--- config.mk ---
export PLATFORM = asap7
export DESIGN_NAME = fx2_slave_fifo_resp
export DESIGN_NICKNAME = d
export VERILOG_FILES = /design/src/rtl/fx2_pkg.sv /design/src/rtl/fx2_ep_fifo.sv /design/src/rtl/fx2_slave_fifo_resp.sv
export SDC_FILE = /design/constraint.sdc
export NUM_CORES = 1
export LEC_CHECK = 0
export ABC_AREA = 0
export BUFFER_PORTS_ARGS = -buffer_cell BUFx3_ASAP7_75t_R
export CAP_MARGIN = 20
export CORE_MARGIN = 0.5
export CORE_UTILIZATION = 60
export CORNER = TC
export DETAILED_ROUTE_END_ITERATION = 7
export HOLD_SLACK_MARGIN = 5.0
export PLACE_DENSITY = 0.87
export SYNTH_ARGS = -nofsm -noshare
export SYNTH_HDL_FRONTEND = slang
export SYNTH_SLANG_ARGS = --single-unit
--- constraint.sdc ---
# times in ps, capacitances in fF
create_clock -name ifclk -period 656 [get_ports ifclk]
set_clock_uncertainty 15 [all_clocks]
set_input_delay 65.6 -clock ifclk [delete_from_list [all_inputs] [get_ports ifclk]]
set_output_delay 65.6 -clock ifclk [all_outputs]
set_load 5 [all_outputs]
--- src/rtl/fx2_pkg.sv ---
// Shared constants for the FX2 slave-FIFO responder: endpoint FIFO
// addresses and bit positions inside fx2_flags.
package fx2_pkg;

  // Endpoint select values on fx2_fifo_addr
  localparam logic [1:0] EP2 = 2'd0;  // OUT endpoint, host -> FPGA
  localparam logic [1:0] EP6 = 2'd2;  // IN endpoint, FPGA -> host

  // Bit positions inside fx2_flags
  localparam int FLAG_EP2_EMPTY_N = 0;
  localparam int FLAG_EP6_FULL_N  = 1;
  localparam int FLAG_ERROR       = 2;

endpackage

--- src/rtl/fx2_ep_fifo.sv ---
// Synchronous first-word-fall-through FIFO used for each FX2 endpoint.
// The head word is always visible on 'head'; push into a full FIFO and
// pop from an empty FIFO are ignored. 'count' is the registered occupancy.
module fx2_ep_fifo #(
  parameter int DEPTH = 16,
  parameter int WIDTH = 16
) (
  input  logic                     clk,
  input  logic                     rst,
  input  logic                     push,
  input  logic [WIDTH-1:0]         push_data,
  input  logic                     pop,
  output logic [WIDTH-1:0]         head,
  output logic [$clog2(DEPTH):0]   count
);

  localparam int AW = $clog2(DEPTH);
  localparam logic [AW:0] FULL_COUNT = (AW+1)'(DEPTH);

  logic [WIDTH-1:0] mem [DEPTH];
  logic [AW-1:0]    wr_ptr_reg;
  logic [AW-1:0]    rd_ptr_reg;
  logic [AW:0]      count_reg;
  logic             push_ok;
  logic             pop_ok;

  assign push_ok = push && (count_reg != FULL_COUNT);
  assign pop_ok  = pop && (count_reg != '0);
  assign head    = mem[rd_ptr_reg];
  assign count   = count_reg;

  // Storage array; no reset so it maps onto plain RAM
  always_ff @(posedge clk) begin
    if (push_ok) begin
      mem[wr_ptr_reg] <= push_data;
    end
  end

  // Pointers wrap naturally because DEPTH is a power of two
  always_ff @(posedge clk) begin
    if (rst) begin
      wr_ptr_reg <= '0;
      rd_ptr_reg <= '0;
      count_reg  <= '0;
    end else begin
      if (push_ok) wr_ptr_reg <= wr_ptr_reg + AW'(1);
      if (pop_ok)  rd_ptr_reg <= rd_ptr_reg + AW'(1);
      count_reg <= count_reg + (AW+1)'(push_ok) - (AW+1)'(pop_ok);
    end
  end

endmodule

--- src/rtl/fx2_slave_fifo_resp.sv ---
// Behavioural responder modelling the FX2 side of the slave-FIFO bus.
// EP2 carries host data to the FPGA; EP6 carries FPGA data to the host in
// packets that become visible only once committed (auto-commit at
// PKT_WORDS or on PKTEND). Define FX2_SLAVE_FIFO_ZLP_EN to let a PKTEND
// with nothing pending queue a zero-length packet (host_in_zlp pulse).
module fx2_slave_fifo_resp
  import fx2_pkg::*;
#(
  parameter int DEPTH     = 16,
  parameter int PKT_WORDS = 8
) (
  input  logic        ifclk,
  input  logic        reset,
  input  logic        fx2_sloe_b,
  input  logic        fx2_slrd_b,
  input  logic        fx2_slwr_b,
  input  logic        fx2_pktend_b,
  input  logic [1:0]  fx2_fifo_addr,
  input  logic [15:0] fd_i,
  output logic [15:0] fd_o,
  output logic        fd_oe,
  output logic [2:0]  fx2_flags,
  input  logic [15:0] host_out_data,
  input  logic        host_out_valid,
  output logic        host_out_ready,
  output logic [15:0] host_in_data,
  output logic        host_in_valid,
  output logic        host_in_last,
  input  logic        host_in_ready,
  output logic        host_in_zlp
);

  localparam int AW = $clog2(DEPTH);
  localparam int CW = AW + 1;
  localparam logic [CW-1:0] FULL_CNT = CW'(DEPTH);
  localparam logic [CW-1:0] PKT_CNT  = CW'(PKT_WORDS);

  logic [15:0]   ep2_head;
  logic [15:0]   ep6_head;
  logic [CW-1:0] ep2_count;
  logic [CW-1:0] ep6_count;
  logic          ep2_empty;
  logic          ep2_full;
  logic          ep6_full;
  logic          ep2_rd;
  logic          ep2_pop;
  logic          ep2_push;
  logic          ep6_wr;
  logic          ep6_push;
  logic          ep6_pktend;
  logic          host_pop;

  logic [CW-1:0] uncommitted_reg;
  logic [CW-1:0] uncommitted_plus;
  logic          data_commit;
  logic          zlp_commit;
  logic          zlp_head;

  // Packet length FIFO: one entry per committed packet
  logic [CW-1:0] lf_mem [DEPTH];
  logic [AW-1:0] lf_wr_ptr_reg;
  logic [AW-1:0] lf_rd_ptr_reg;
  logic [CW-1:0] lf_count_reg;
  logic [CW-1:0] lf_head;
  logic          lf_push;
  logic          lf_pop;
  logic          lf_full;
  logic          lf_empty;

  logic [CW-1:0] rd_idx_reg;
  logic          err_reg;

  // ---------------- EP2: host -> FPGA ----------------
  assign ep2_empty      = (ep2_count == '0);
  assign ep2_full       = (ep2_count == FULL_CNT);
  assign ep2_rd         = !fx2_slrd_b && (fx2_fifo_addr == EP2);
  assign ep2_pop        = ep2_rd && !ep2_empty;
  assign ep2_push       = host_out_valid && !ep2_full;
  assign host_out_ready = !ep2_full;
  assign fd_o           = ep2_empty ? '0 : ep2_head;
  assign fd_oe          = !reset && !fx2_sloe_b && (fx2_fifo_addr == EP2);

  fx2_ep_fifo #(.DEPTH(DEPTH), .WIDTH(16)) u_ep2 (
    .clk       (ifclk),
    .rst       (reset),
    .push      (ep2_push),
    .push_data (host_out_data),
    .pop       (ep2_pop),
    .head      (ep2_head),
    .count     (ep2_count)
  );

  // ---------------- EP6: FPGA -> host ----------------
  // The EP6 FIFO holds committed and uncommitted words alike, so its
  // occupancy is the full condition the FPGA sees.
  assign ep6_full   = (ep6_count == FULL_CNT);
  assign ep6_wr     = !fx2_slwr_b && (fx2_fifo_addr == EP6);
  assign ep6_push   = ep6_wr && !ep6_full;
  assign ep6_pktend = !fx2_pktend_b && (fx2_fifo_addr == EP6);

  // Uncommitted count including a write landing on this edge
  assign uncommitted_plus = uncommitted_reg + CW'(ep6_push);
  assign data_commit = (ep6_push && (uncommitted_plus == PKT_CNT)) ||
                       (ep6_pktend && (uncommitted_plus != '0));

  assign lf_full  = (lf_count_reg == FULL_CNT);
  assign lf_empty = (lf_count_reg == '0);
  assign lf_head  = lf_mem[lf_rd_ptr_reg];

`ifdef FX2_SLAVE_FIFO_ZLP_EN
  // A zero-length entry is simply dropped if the length FIFO is full
  assign zlp_commit = ep6_pktend && (uncommitted_plus == '0) && !lf_full;
  assign zlp_head   = !lf_empty && (lf_head == '0);
`else
  assign zlp_commit = 1'b0;
  assign zlp_head   = 1'b0;
`endif

  assign lf_push = (data_commit || zlp_commit) && !lf_full;

  // Host sees data only while a non-empty packet sits at the length head
  assign host_in_valid = !lf_empty && (lf_head != '0);
  assign host_in_last  = host_in_valid && (rd_idx_reg == (lf_head - CW'(1)));
  assign host_in_data  = host_in_valid ? ep6_head : '0;
  assign host_in_zlp   = zlp_head;
  assign host_pop      = host_in_valid && host_in_ready;
  assign lf_pop        = (host_pop && host_in_last) || zlp_head;

  fx2_ep_fifo #(.DEPTH(DEPTH), .WIDTH(16)) u_ep6 (
    .clk       (ifclk),
    .rst       (reset),
    .push      (ep6_push),
    .push_data (fd_i),
    .pop       (host_pop),
    .head      (ep6_head),
    .count     (ep6_count)
  );

  // Length FIFO storage, written with the length of each commit
  always_ff @(posedge ifclk) begin
    if (lf_push) begin
      lf_mem[lf_wr_ptr_reg] <= uncommitted_plus;
    end
  end

  // Length FIFO pointers and occupancy
  always_ff @(posedge ifclk) begin
    if (reset) begin
      lf_wr_ptr_reg <= '0;
      lf_rd_ptr_reg <= '0;
      lf_count_reg  <= '0;
    end else begin
      if (lf_push) lf_wr_ptr_reg <= lf_wr_ptr_reg + AW'(1);
      if (lf_pop)  lf_rd_ptr_reg <= lf_rd_ptr_reg + AW'(1);
      lf_count_reg <= lf_count_reg + CW'(lf_push) - CW'(lf_pop);
    end
  end

  // Commit tracking, host read position within packet, sticky error
  always_ff @(posedge ifclk) begin
    if (reset) begin
      uncommitted_reg <= '0;
      rd_idx_reg      <= '0;
      err_reg         <= 1'b0;
    end else begin
      uncommitted_reg <= data_commit ? '0 : uncommitted_plus;
      if (host_pop) begin
        rd_idx_reg <= host_in_last ? '0 : rd_idx_reg + CW'(1);
      end
      if ((ep2_rd && ep2_empty) || (ep6_wr && ep6_full)) begin
        err_reg <= 1'b1;
      end
    end
  end

  // Flags follow registered occupancy, so they reflect the post-edge state
  assign fx2_flags[FLAG_EP2_EMPTY_N] = !ep2_empty;
  assign fx2_flags[FLAG_EP6_FULL_N]  = !ep6_full;
  assign fx2_flags[FLAG_ERROR]       = err_reg;

endmodule
**Yosys cells after proc, flatten, opt, wreduce, memory -nomap -nowiden**

Memory sizes are Yosys's and may differ from the RTL's. A register that Yosys moved wholly into a read port is not among the register bits.
Index checks and enable logic that the tools add are counted.

- Register bits after elaboration: 50
- Bits in writable memories: 592
- Input port bits: 42
- Output and inout bits: 40
- Word-level logic and storage cells: 94
- Memories kept: 3

Memories:

| memory | words | width | read ports | clocked after Yosys merged registers in | write ports | line | text |
|---|---|---|---|---|---|---|---|
| u_ep2.mem | 16 | 16 | 1 | 1 | 1 | fx2_ep_fifo.sv:20 | `logic [WIDTH-1:0] mem [DEPTH];` |
| u_ep6.mem | 16 | 16 | 1 | 1 | 1 | fx2_ep_fifo.sv:20 |  |
| lf_mem | 16 | 5 | 1 | 1 | 1 | fx2_slave_fifo_resp.sv:60 | `logic [CW-1:0] lf_mem [DEPTH];` |

- Add/sub/neg operators: 15
- Equality and inequality tests: 8
- Multiplexer cells: 15
- Reductions and logical operators: 41

Operators with widths:

| cell | number |
|---|---|
| 16-bit two-way mux | 2 |
| 4-bit by 1-bit adder with 4-bit output, second input constant | 6 |
| 4-bit two-way mux | 6 |
| 1-bit logical AND | 21 |
| 5-bit by 1-bit adder with 5-bit output | 4 |
| 5-bit nonzero test | 4 |
| 5-bit equality test, second input constant | 3 |
| 5-bit by 1-bit subtractor with 5-bit output | 3 |
| 1-bit zero test | 10 |
| 5-bit zero test | 2 |
| 5-bit != test, second input constant | 2 |
| 1-bit two-way mux | 6 |
| 5-bit by 1-bit adder with 5-bit output, second input constant | 1 |
| 5-bit by 4-bit equality test with 1-bit output, second input constant | 1 |
| 5-bit equality test | 1 |
| 5-bit two-way mux | 1 |
| 5-bit by 1-bit subtractor with 5-bit output, second input constant | 1 |
| 2-bit equality test, second input constant | 1 |
| 2-bit zero test | 1 |
| 1-bit logical OR | 2 |
| 2-bit OR reduction | 1 |

**Logic depth before layout (Yosys ltp)**

Gate-level depths: netlist of run 1.

- Depth in word-level cells: 10
- Mapped depth: 19
- Gate-level depth less buffers: 16

**By module**

Synthesis of run 1 repeated with hierarchy kept, for this count alone.

- Cells, all modules: 3558
- Area total of the unflattened synthesis: 452.301 um^2

By module, submodules not included:

| module | times used | cells an instance | area an instance (um^2) |
|---|---|---|---|
| fx2_ep_fifo | 2 | 1443 | 183.606 |
| fx2_slave_fifo_resp | 1 | 672 | 85.089 |

**Worst setup path before layout of run 1**

No wires, ideal clock.

- Kind: register to register
- Start: reg with a tool-made name
- End: reg lf_count_reg[4]
- Data arrival time: 536.2 ps
- Required time: 623.8 ps
- Slack: 87.6 ps
- Cell stages (with the launch flop): 20
- Buffers on the path: 3
- Period minus slack after synthesis: 568.4 ps
- Cell sequence: DFFHQNx1 > BUFx12f > INVx3 > BUFx4f > OA211x2 > OA33x2 > AND2x2 > XOR2x2 > OA21x2 > OA211x2 > AND4x1 > BUFx6f > XOR2x2 > NOR2x1 > FAx1 > OR4x1 > INVx1 > AO21x1 > XNOR2x2 > AND2x2

RTL lines:

| what | line | text |
|---|---|---|
| to (signal assigned) | fx2_slave_fifo_resp.sv:155 | `lf_count_reg <= lf_count_reg + CW'(lf_push) - CW'(lf_pop);` |
| to (decl) | fx2_slave_fifo_resp.sv:63 | `logic [CW-1:0] lf_count_reg;` |

==> metrics.md, run 1 <==
| Metric | Value |
|---|---|
| Status | finished clean |
| Hold Path Class | input pin to register |
| Vias per cell | 7.72 |
| Setup Fix Bufs, Post-CTS | 0 |
| Slew HR | 18.3% |
| Ys flop type | DFFHQNx1 |
| Max Transition Viols Final | 0 |
| Vias in the first global route | 26,000 |
| Avg Cell Area, Syn | 0.125 sq um |
| Area taken by multi-input logic gates | 220 sq um |
| I/O Buffers | 80 |
| Final period util | 93.5% |
| Dpl cell area | 444 sq um |
| Cells after Synth | 3,574 |
| Syn Nets | 3,619 |
| Post-CTS sizing | 0 |
| Regs by FF count | u_ep2.mem (256), u_ep6.mem (256), lf_mem (80) |
| Wire per inst | 2.20 um |
| Cell area power density | 6440 nW/um^2 |
| Site row count | 100 |
| Fin Setup TNS | 0 ps |
| Total power | 2.98 mW |
| Pre-Repair DR Iteration Count | 4 |
| Clock transition at path regs | 19 ps |
| Global-route wire length before repair | 13.0 mm |
| Die ar. | 801 sq um |
| 1st-iter DRT viols | 785 |
| N_diodes | 0 |
| Area grow syn2layout | 3.32% |
| Most common cell after layout, fill and taps aside | DFFHQNx1 |
| Max_cap viols | 0 |
| GP Congestion | 0.557 |
| Period minus WS final | 613 ps |
| Crit Path Category | register to register |
| Slew @ Worst Pin | 261 ps |
| Synth warnings | 1 |
| Final nets | 3,539 |
| Share of cells above drive strength 1 | 27.4% |
| Via Count | 29,100 |
| Lkg Pwr | 449 nW |
| Post-synthesis sequential area ratio | 42.6% |
| Maximum clock frequency | 1.63 GHz |
| Delay-heaviest family, CP | compound AO/OA/AOI/OAI gates |
| Setup violators final | 0 |
| Filler instances | 3,621 |
| Num CTS Buffers | 35 |
| Critical path's slowest cell | DFFHQNx1 |
| Critical-path maximum fanout | 26 |
| Yosys top cell by area | DFFHQNx1 |
| RSZ-0062 raised after global routing | no |
| Largest cells by area after synthesis | DFFHQNx1 43%, NAND2x1 11%, OA211x2 7.3%, OA21x2 7.1%, AO21x1 6.7% |
| CTS tree | done |
| Worst-path cell chain | BUFx3 -> INVx1 -> OA211x2 -> OA33x2 -> NAND2x1 -> XNOR2x2 -> XNOR2x1 -> OA211x2 -> AND4x1 -> XOR2x2 -> NOR2x1 -> FAx1 -> OR4x1 -> INVx1 -> AO21x1 -> XNOR2x2 -> AND2x2 |
| Peak VDD IR | 0.00448 V |
| Flops & latches, synth | 654 |
| Cell Area, Synth | 447 sq um |
| Post-synth ARST share | 0% |
| WP data required | 719 ps |
| Drt total wl | 8.28 mm |
| Slowest stage delay, CP | 51 ps |
| Drc violations | 0 |
| GRT Overall Usage | 12.2% |
| Gr ovfl total | 0 |
| Dpl hpwl | 4.94 mm |
| Register Area | 191 sq um |
| Antenna Nets Post-Route | 0 |
| Core Area | 735 sq um |
| Post-synth top area share | 42.6% |
| Crit start category | register |
| Cell area after layout | 462 sq um |
| Die X | 28.3 um |
| Yosys cell types | 40 |
| Largest net degree at the start of global routing | 143 |
| Final Hold Viols | 0 |
| CTS sink count | 654 |
| Most frequent cells in the layout | 649 x DFFHQNx1, 574 x NAND2x1, 344 x AO21x1 |
| Root Driver | BUFx8 |
| CP bufs+invs | 3 |
| CP endpoint kind | register |
| WP data arrival | 676 ps |
| Clock buffer depth | 3 |
| Effective utilization at floorplan | 60.9% |
| CTS H-tree lvls | 2 |
| Die height | 28.3 um |
| I/O pin cnt | 82 |
| Clock Latency Late Sink | 96 ps |
-- per-stage QoR --
step | utilization, % | cells | hold slack, ps | worst slack (ps)
2_1_floorplan | - | 3574 | 48.6 | 87.6
3_3_place_gp | 60.4 | 3657 | 50.4 | 56.6
3_5_place_dp | 60.4 | 3657 | 50.2 | 51.7
4_1_cts | 62.9 | 3769 | 5.49 | 48.9
5_1_grt | 62.9 | 3769 | 5.35 | 28.3
6_report | 62.9 | 3769 | 8.56 | 42.7
-- final cells by class --
type / instances / share of cell area [%]
Timing Repair Buffer: 176 / 3.26
Tap cell: 251 / 1.58
Tie cell: 1 / 0.00946
Sequential cell: 654 / 41.3
Clock inverter: 4 / 0.255
Inverter: 326 / 3.10
Multi-Input combinational cell: 2300 / 47.6
Clock buffer: 57 / 2.96
-- worst paths after layout --
| kind | slack (ps) | cells after the start | end | startpoint |
|---|---|---|---|---|
| max | 43 | 17 | lf_count_reg[4] | register |
| min | 9 | 3 | u_ep6.mem[0][11] | fd_i[11] |
| max reg2reg | 43 | 17 | lf_count_reg[4] | register |
| min reg2reg | 48 | 2 | register | u_ep6.rd_ptr_reg[2] |
-- power by group --
part | total (mW) | switching [mW] | leakage (nW) | internal (mW)
logic | 0.641 | 0.267 | 286 | 0.373
registers | 1.49 | 0.0998 | 142 | 1.39
clock network | 0.844 | 0.408 | 21.7 | 0.436
total | 2.98 | 0.775 | 449 | 2.20
-- worst reg2reg max path: cells and delay by family (launching register included) --
family                   cells  stage delay, ps
AO/OA/AOI/OAI                4             153
AND/OR/NAND/NOR              5             109
adder cells (fa/ha/maj)      1              41
flip-flops                   1              51
buffers and inverters        3              98
XOR/XNOR                     4             128
-- layer usage --
metal  global-route usage (%)  wire length, um  part of all wire (%)
M2                       30.9             3130                    38
M3                       25.2             4060                    49
M4                       2.12              976                    12
M5                       1.39              117                   1.4
M6                          0                1                 0.012
M7                          0                0                     0
-- Yosys cell counts (all sizes together), types with 4 or more instances --
library cell / instances
AND2: 66
AND3: 101
AND4: 6
AO21: 344
AO22: 4
AOI22: 4
BUF: 293
DFFHQN: 654
INV: 326
NAND2: 574
NOR2: 340
NOR3: 5
OA21: 310
OA211: 281
OA33: 6
OAI21: 8
OR2: 11
OR3: 165
OR4: 10
OR5: 9
XNOR2: 29
XOR2: 12
-- what timing repair did --
| item | CTS | global route |
|---|---|---|
| endpoints found under the hold margin | 521 | 0 |
| hold buffers | 51 | 0 |
| endpoints found under the setup margin | 0 | 0 |
-- kinds of logic after synthesis --
| kind of cell | count (synthesis) | synth area share, % |
|---|---|---|
| and+or+nand+nor | 1291 | 25.5 |
| AOI/OAI and AO/OA | 965 | 22.0 |
| DFF | 654 | 42.6 |
| buffers and inverters | 619 | 8.23 |
| xor gates and xnor gates | 41 | 1.48 |
| adders and majority gates | 3 | 0.137 |
| other | 1 | 0.00978 |
(Power assumes the default switching activity.)
==> run 2, diff against run 1 <==
--- a/config.mk
+++ b/config.mk
@@ -14,6 +14,7 @@
 export DETAILED_ROUTE_END_ITERATION = 7
 export HOLD_SLACK_MARGIN = 5.0
 export PLACE_DENSITY = 0.87
+export RECOVER_POWER = 50
 export SYNTH_ARGS = -nofsm -noshare
 export SYNTH_HDL_FRONTEND = slang
 export SYNTH_SLANG_ARGS = --single-unit
--- a/constraint.sdc
+++ b/constraint.sdc
@@ -3,4 +3,4 @@
 set_clock_uncertainty 15 [all_clocks]
 set_input_delay 65.6 -clock ifclk [delete_from_list [all_inputs] [get_ports ifclk]]
 set_output_delay 65.6 -clock ifclk [all_outputs]
-set_load 5 [all_outputs]
+set_load 10 [all_outputs]
==> run 2 against run 1 <==
Compared with the run above:
- cell area barely moved
- core utilization barely moved
- power rose by 2.2%
- non-clock buffer count did not move
- worst hold slack got worse by 0.22 ps
- register-to-register slack got worse by 13 ps
- setup slack got worse by 13 ps
- via count rose by 0.24%
- sequential power barely moved
- maximum frequency fell by 2.1%
==> metrics.md, run 2 (synthesized netlist as in run 1, its figures left out) <==
| Metric | Value |
|---|---|
| Status | finished clean |
| Wire per inst | 2.19 um |
| CP endpoint kind | register |
| Lkg Pwr | 449 nW |
| GP Congestion | 0.556 |
| Most frequent CP cell | AND2x2 |
| WP data arrival | 697 ps |
| Crit Path Category | register to register |
| Slew HR | 28.5% |
| I/O Buffers | 80 |
| Cell area power density | 6580 nW/um^2 |
| Antenna Nets Post-Route | 0 |
| Vias in the first global route | 25,700 |
| Fin Setup TNS | 0 ps |
| Clock buffer depth | 3 |
| Filler instances | 3,565 |
| Slowest stage delay, CP | 51 ps |
| Largest net degree at the start of global routing | 143 |
| Clock Latency Late Sink | 99 ps |
| Maximum clock frequency | 1.60 GHz |
| CTS sink count | 654 |
| Root Driver | BUFx8 |
| Peak VDD IR | 0.00561 V |
| Hold Path Class | input pin to register |
| CTS H-tree lvls | 2 |
| Via Count | 29,200 |
| Dpl cell area | 443 sq um |
| Drt total wl | 8.28 mm |
| Dpl hpwl | 4.87 mm |
| Final period util | 95.5% |
| Site row count | 100 |
| Max_cap viols | 0 |
| Global route hottest layer | M2 |
| Slew @ Worst Pin | 229 ps |
| M3 GRT Util | 24.4% |
| Gr ovfl total | 0 |
| 1st-iter DRT viols | 793 |
| GRT Overall Usage | 12.2% |
| Critical path's slowest cell | DFFHQNx1 |
| Final Hold Viols | 0 |
| Num CTS Buffers | 36 |
| Delay-heaviest family, CP | simple AND/OR/NAND/NOR gates |
| GRT M2 Usage | 31.4% |
| CTS tree | done |
| Final nets | 3,540 |
| Pre-Repair DR Iteration Count | 4 |
| Die ar. | 801 sq um |
| Die height | 28.3 um |
| Hold Path Origin | host_out_data[10] |
| WP data required | 727 ps |
| Min Hold Slack | 8.34 ps |
| Most frequent cells in the layout | 649 x DFFHQNx1, 574 x NAND2x1, 344 x AO21x1 |
| RSZ-0062 raised after global routing | no |
| Area grow syn2layout | 3.37% |
| Regs by FF count | u_ep2.mem (256), u_ep6.mem (256), lf_mem (80) |
| Die X | 28.3 um |
| Core Area | 735 sq um |
| Post-CTS sizing | 0 |
| Share of cells above drive strength 1 | 27.4% |
| Crit start category | register |
| Drc violations | 0 |
| Cell area after layout | 463 sq um |
| I/O pin cnt | 82 |
| Effective utilization at floorplan | 60.9% |
| Critical-path maximum fanout | 26 |
| Most common cell after layout, fill and taps aside | DFFHQNx1 |
| Vias per cell | 7.73 |
| Max Transition Viols Final | 0 |
| Worst-path cell chain | BUFx3 -> INVx1 -> AND2x2 -> AOI22x1 -> AND3x1 -> OR4x1 -> OA31x2 -> AND2x2 -> AND4x1 -> XOR2x2 -> NOR2x1 -> FAx1 -> OR4x1 -> INVx1 -> AO21x1 -> XNOR2x2 -> AND2x2 |
| Clock transition at path regs | 20 ps |
| CP bufs+invs | 3 |
| N_diodes | 0 |
| Setup violators final | 0 |
| M4 usage | 2.35% |
| Period minus WS final | 626 ps |
| Global-route wire length before repair | 12.9 mm |
## run 2: final timing paths
path / end / slack (ps) / cells past startpoint
worst max-delay path: lf_count_reg[4] / 30 / 17
worst min-delay path: u_ep2.mem[5][10] / 8 / 3
worst max register to register: lf_count_reg[4] / 30 / 17
worst min register to register: u_ep6.mem[11][3] / 50 / 2
## run 2: where the power goes
part           switching [mW]  internal, mW  leakage [nW]
clock                   0.414         0.456          22.9
combinational           0.307         0.373           284
sequential             0.0997          1.39           142
total                   0.821          2.22           449
## run 2: per-layer routing
| metal | vias to the layer above | wire (um) | part of all wire [%] |
|---|---|---|---|
| M6 | 0 | 4 | 0.048 |
| M2 | 15800 | 3130 | 38 |
| M1 | 11600 | - | - |
| M4 | 113 | 1030 | 12 |
| M3 | 1670 | 3990 | 48 |
| M7 | - | 0 | 0 |
| M5 | 5 | 127 | 1.5 |
## run 2: timing repair
action,4_1_cts,5_1_grt
hold buffers,51,3
setup buffers,0,0
hold endpoints to repair,521,4
## run 2: tightest hold or removal path, delay by kind of cell
kind                   cells  cell delay (ps)
AO/OA/AOI/OAI              1               27
buffers and inverters      2               42
## run 2: final cells by class
class	count	area, sq um	area share, %
inverter	326	14.3	3.10
tie	1	0.0437	0.00946
sequential	654	191	41.3
multi-input combinational	2300	220	47.5
timing repair buffer	176	14.8	3.20
clock inverter	6	1.24	0.268
tap	251	7.32	1.58
clock buffer	57	14.1	3.06
## run 2: per-stage QoR
step	total power [mW]	utilization (%)	worst slack (ps)	instances
after floorplan	2.12	-	87.6	3574
after global placement	2.20	60.3	56.3	3654
after detailed placement	2.20	60.3	53.6	3654
after CTS	3.05	62.9	50.1	3768
after global routing	3.11	62.9	15.8	3771
final	3.04	62.9	29.6	3771
==> run 3, diff against run 2 <==
--- a/config.mk
+++ b/config.mk
@@ -9,11 +9,11 @@
 export BUFFER_PORTS_ARGS = -buffer_cell BUFx3_ASAP7_75t_R
 export CAP_MARGIN = 20
 export CORE_MARGIN = 0.5
-export CORE_UTILIZATION = 60
+export CORE_UTILIZATION = 30
 export CORNER = TC
 export DETAILED_ROUTE_END_ITERATION = 7
 export HOLD_SLACK_MARGIN = 5.0
-export PLACE_DENSITY = 0.87
+export PLACE_DENSITY = 0.55
 export RECOVER_POWER = 50
 export SYNTH_ARGS = -nofsm -noshare
 export SYNTH_HDL_FRONTEND = slang
==> run 3 against run 2 <==
Compared with the run above:
- final cell count increased by 3.6%
- power increased by 1.8%
- clock power increased by 5.4%
- register-to-register slack improved by 10 ps
- first-iteration DRC count decreased by 25%
- combinational power increased by 0.9%
- cell area increased by 1.3%
- sequential cell count unchanged
- sequential share of layout area decreased by 0.52 points
- critical endpoint is now u_ep6.count[4]
==> metrics.md, run 3 (synthesized netlist as in run 1, its figures left out) <==
| Metric | Value |
|---|---|
| Status | finished clean |
| Comb pwr share | 22.2% |
| Net Switching | 0.850 mW |
| Post-route insts no fill | 3,908 |
| Area grow syn2layout | 4.70% |
| Seq pwr share | 48.2% |
| Most frequent cells in the layout | 649 x DFFHQNx1, 574 x NAND2x1, 344 x AO21x1 |
| CP endpoint kind | register |
| Clock network fraction of design power | 29.6% |
| Final Hold Viols | 0 |
| Filler instances | 6,786 |
| Wire per inst | 2.42 um |
| RSZ-0062 raised after global routing | no |
| GP Congestion | 0.537 |
| Hold depth | 4 |
| Vias in the first global route | 25,200 |
| Crit start category | register |
| Clock Latency Late Sink | 102 ps |
| M2 wire length | 4.26 mm |
| Largest net degree at the start of global routing | 98 |
| Placed insts | 3,765 |
| Critical-path maximum fanout | 30 |
| Drc violations | 0 |
| WP data required | 728 ps |
| I/O pin cnt | 82 |
| Global-route wire length before repair | 14.3 mm |
| CTS tree | done |
| Period minus WS final | 616 ps |
| Crit Path Category | register to register |
| Setup Fix Bufs, Post-CTS | 0 |
| Effective utilization at floorplan | 30.3% |
| Gr ovfl total | 0 |
| Regs by FF count | u_ep2.mem (256), u_ep6.mem (256), lf_mem (80) |
| Antenna Nets Post-Route | 0 |
| N_diodes | 0 |
| Dpl hpwl | 5.46 mm |
| Site row count | 142 |
| Pint | 2.25 mW |
| Most common cell after layout, fill and taps aside | DFFHQNx1 |
| Hold Path Class | input pin to register |
| Via Count | 29,100 |
| Maximum clock frequency | 1.62 GHz |
| Min Hold Slack | 12.5 ps |
| Max_cap viols | 0 |
| 1st-iter DRT viols | 595 |
| I/O Buffers | 80 |
| DR WL M4 | 486 um |
| CTS sink count | 654 |
| Hold buffers post-CTS | 70 |
| Peak VDD IR | 0.00502 V |
| Max Transition Viols Final | 0 |
| Final period util | 94.0% |
| Pre-Repair DR Iteration Count | 4 |
| WP data arrival | 688 ps |
| Critical path's slowest cell | DFFHQNx2 |
| Root Driver | BUFx8 |
| Die ar. | 1570 sq um |
| End-of-flow core utilization | 31.7% |
| CTS H-tree lvls | 2 |
| Post-CTS sizing | 0 |
| Num CTS Buffers | 40 |
| Share of cells above drive strength 1 | 28.1% |
| Clock transition at path regs | 17 ps |
| Core Area | 1480 sq um |
| Slowest stage delay, CP | 68 ps |
| Cell area power density | 6610 nW/um^2 |
| Worst-path cell chain | BUFx3 -> AND2x2 -> AO21x1 -> AOI22x1 -> AND3x1 -> OR4x2 -> OA31x2 -> BUFx3 -> AND3x1 -> AND2x2 -> NOR2x1 -> OR2x2 -> FAx1 -> INVx1 -> AND4x1 -> AO21x1 -> XNOR2x2 -> AND2x2 |
| Clock buffer depth | 3 |
| Die X | 39.6 um |
| R2R depth | 18 |
| Sw frac | 27.4% |
| Slew @ Worst Pin | 250 ps |
| Area taken by multi-input logic gates | 220 sq um |
| Register Area | 191 sq um |
| GRT Overall Usage | 7.15% |
| Final nets | 3,566 |
| Fin Setup TNS | 0 ps |
| Lkg Pwr | 452 nW |
| DR WL M3 | 4.55 mm |
| Setup violators final | 0 |
| Slew HR | 22.0% |
| Most frequent CP cell | AND2x2 |
| Die height | 39.6 um |
| Drt total wl | 9.46 mm |
| Vias per cell | 7.44 |
run 3: worst paths after layout:
| check | from | end | slack (ps) |
|---|---|---|---|
| worst max register to register | register | u_ep6.count[4] | 40 |
| worst min-delay path | fx2_slrd_b | err_reg | 12 |
| worst max-delay path | register | u_ep6.count[4] | 40 |
| worst min register to register | u_ep6.rd_ptr_reg[2] | register | 44 |
run 3: cell type report:
class	instances	share of cell area (%)
tap	356	2.22
tie	1	0.00934
multi-input combinational	2300	46.9
clock buffer	67	3.24
timing repair buffer	198	3.50
clock inverter	6	0.321
inverter	326	3.06
sequential	654	40.7
run 3: stage by stage:
step                      instance area, sq um  power [mW]  setup WS (ps)
after CTS                                  469        3.12           39.1
final                                      468        3.10           39.7
after global routing                       468        3.19           18.6
after global placement                     447        2.21           42.7
after floorplan                            447        2.12           87.6
after detailed placement                   447        2.21           39.6
run 3: power by group through the flow:
stage          Sequential [mW]  Clock [mW]  Combinational [mW]
2_1_floorplan             1.52           0               0.593
3_3_place_gp              1.53           0               0.679
3_5_place_dp              1.53           0               0.681
4_1_cts                   1.49       0.934               0.691
5_1_grt                   1.50       0.969               0.720
6_report                  1.49       0.918               0.687
run 3: per-layer routing:
layer  global-route usage [%]  vias up  part of all wire [%]
M1                          -    11600                     -
M2                       18.0    16400                    45
M3                       14.5      894                    48
M4                       1.14      117                   5.1
M5                       1.04        4                   1.8
M6                          0        0                     0
M7                          0        -                     0
run 3: worst max-delay path: cells and delay by family (launching register included):
| kind | cells | cell delay (ps) |
|---|---|---|
| AO/OA/AOI/OAI | 4 | 96 |
| XOR/XNOR | 1 | 28 |
| adder cells (fa/ha/maj) | 1 | 36 |
| buffers and inverters | 3 | 98 |
| flip-flops | 1 | 68 |
| AND/OR/NAND/NOR | 9 | 254 |
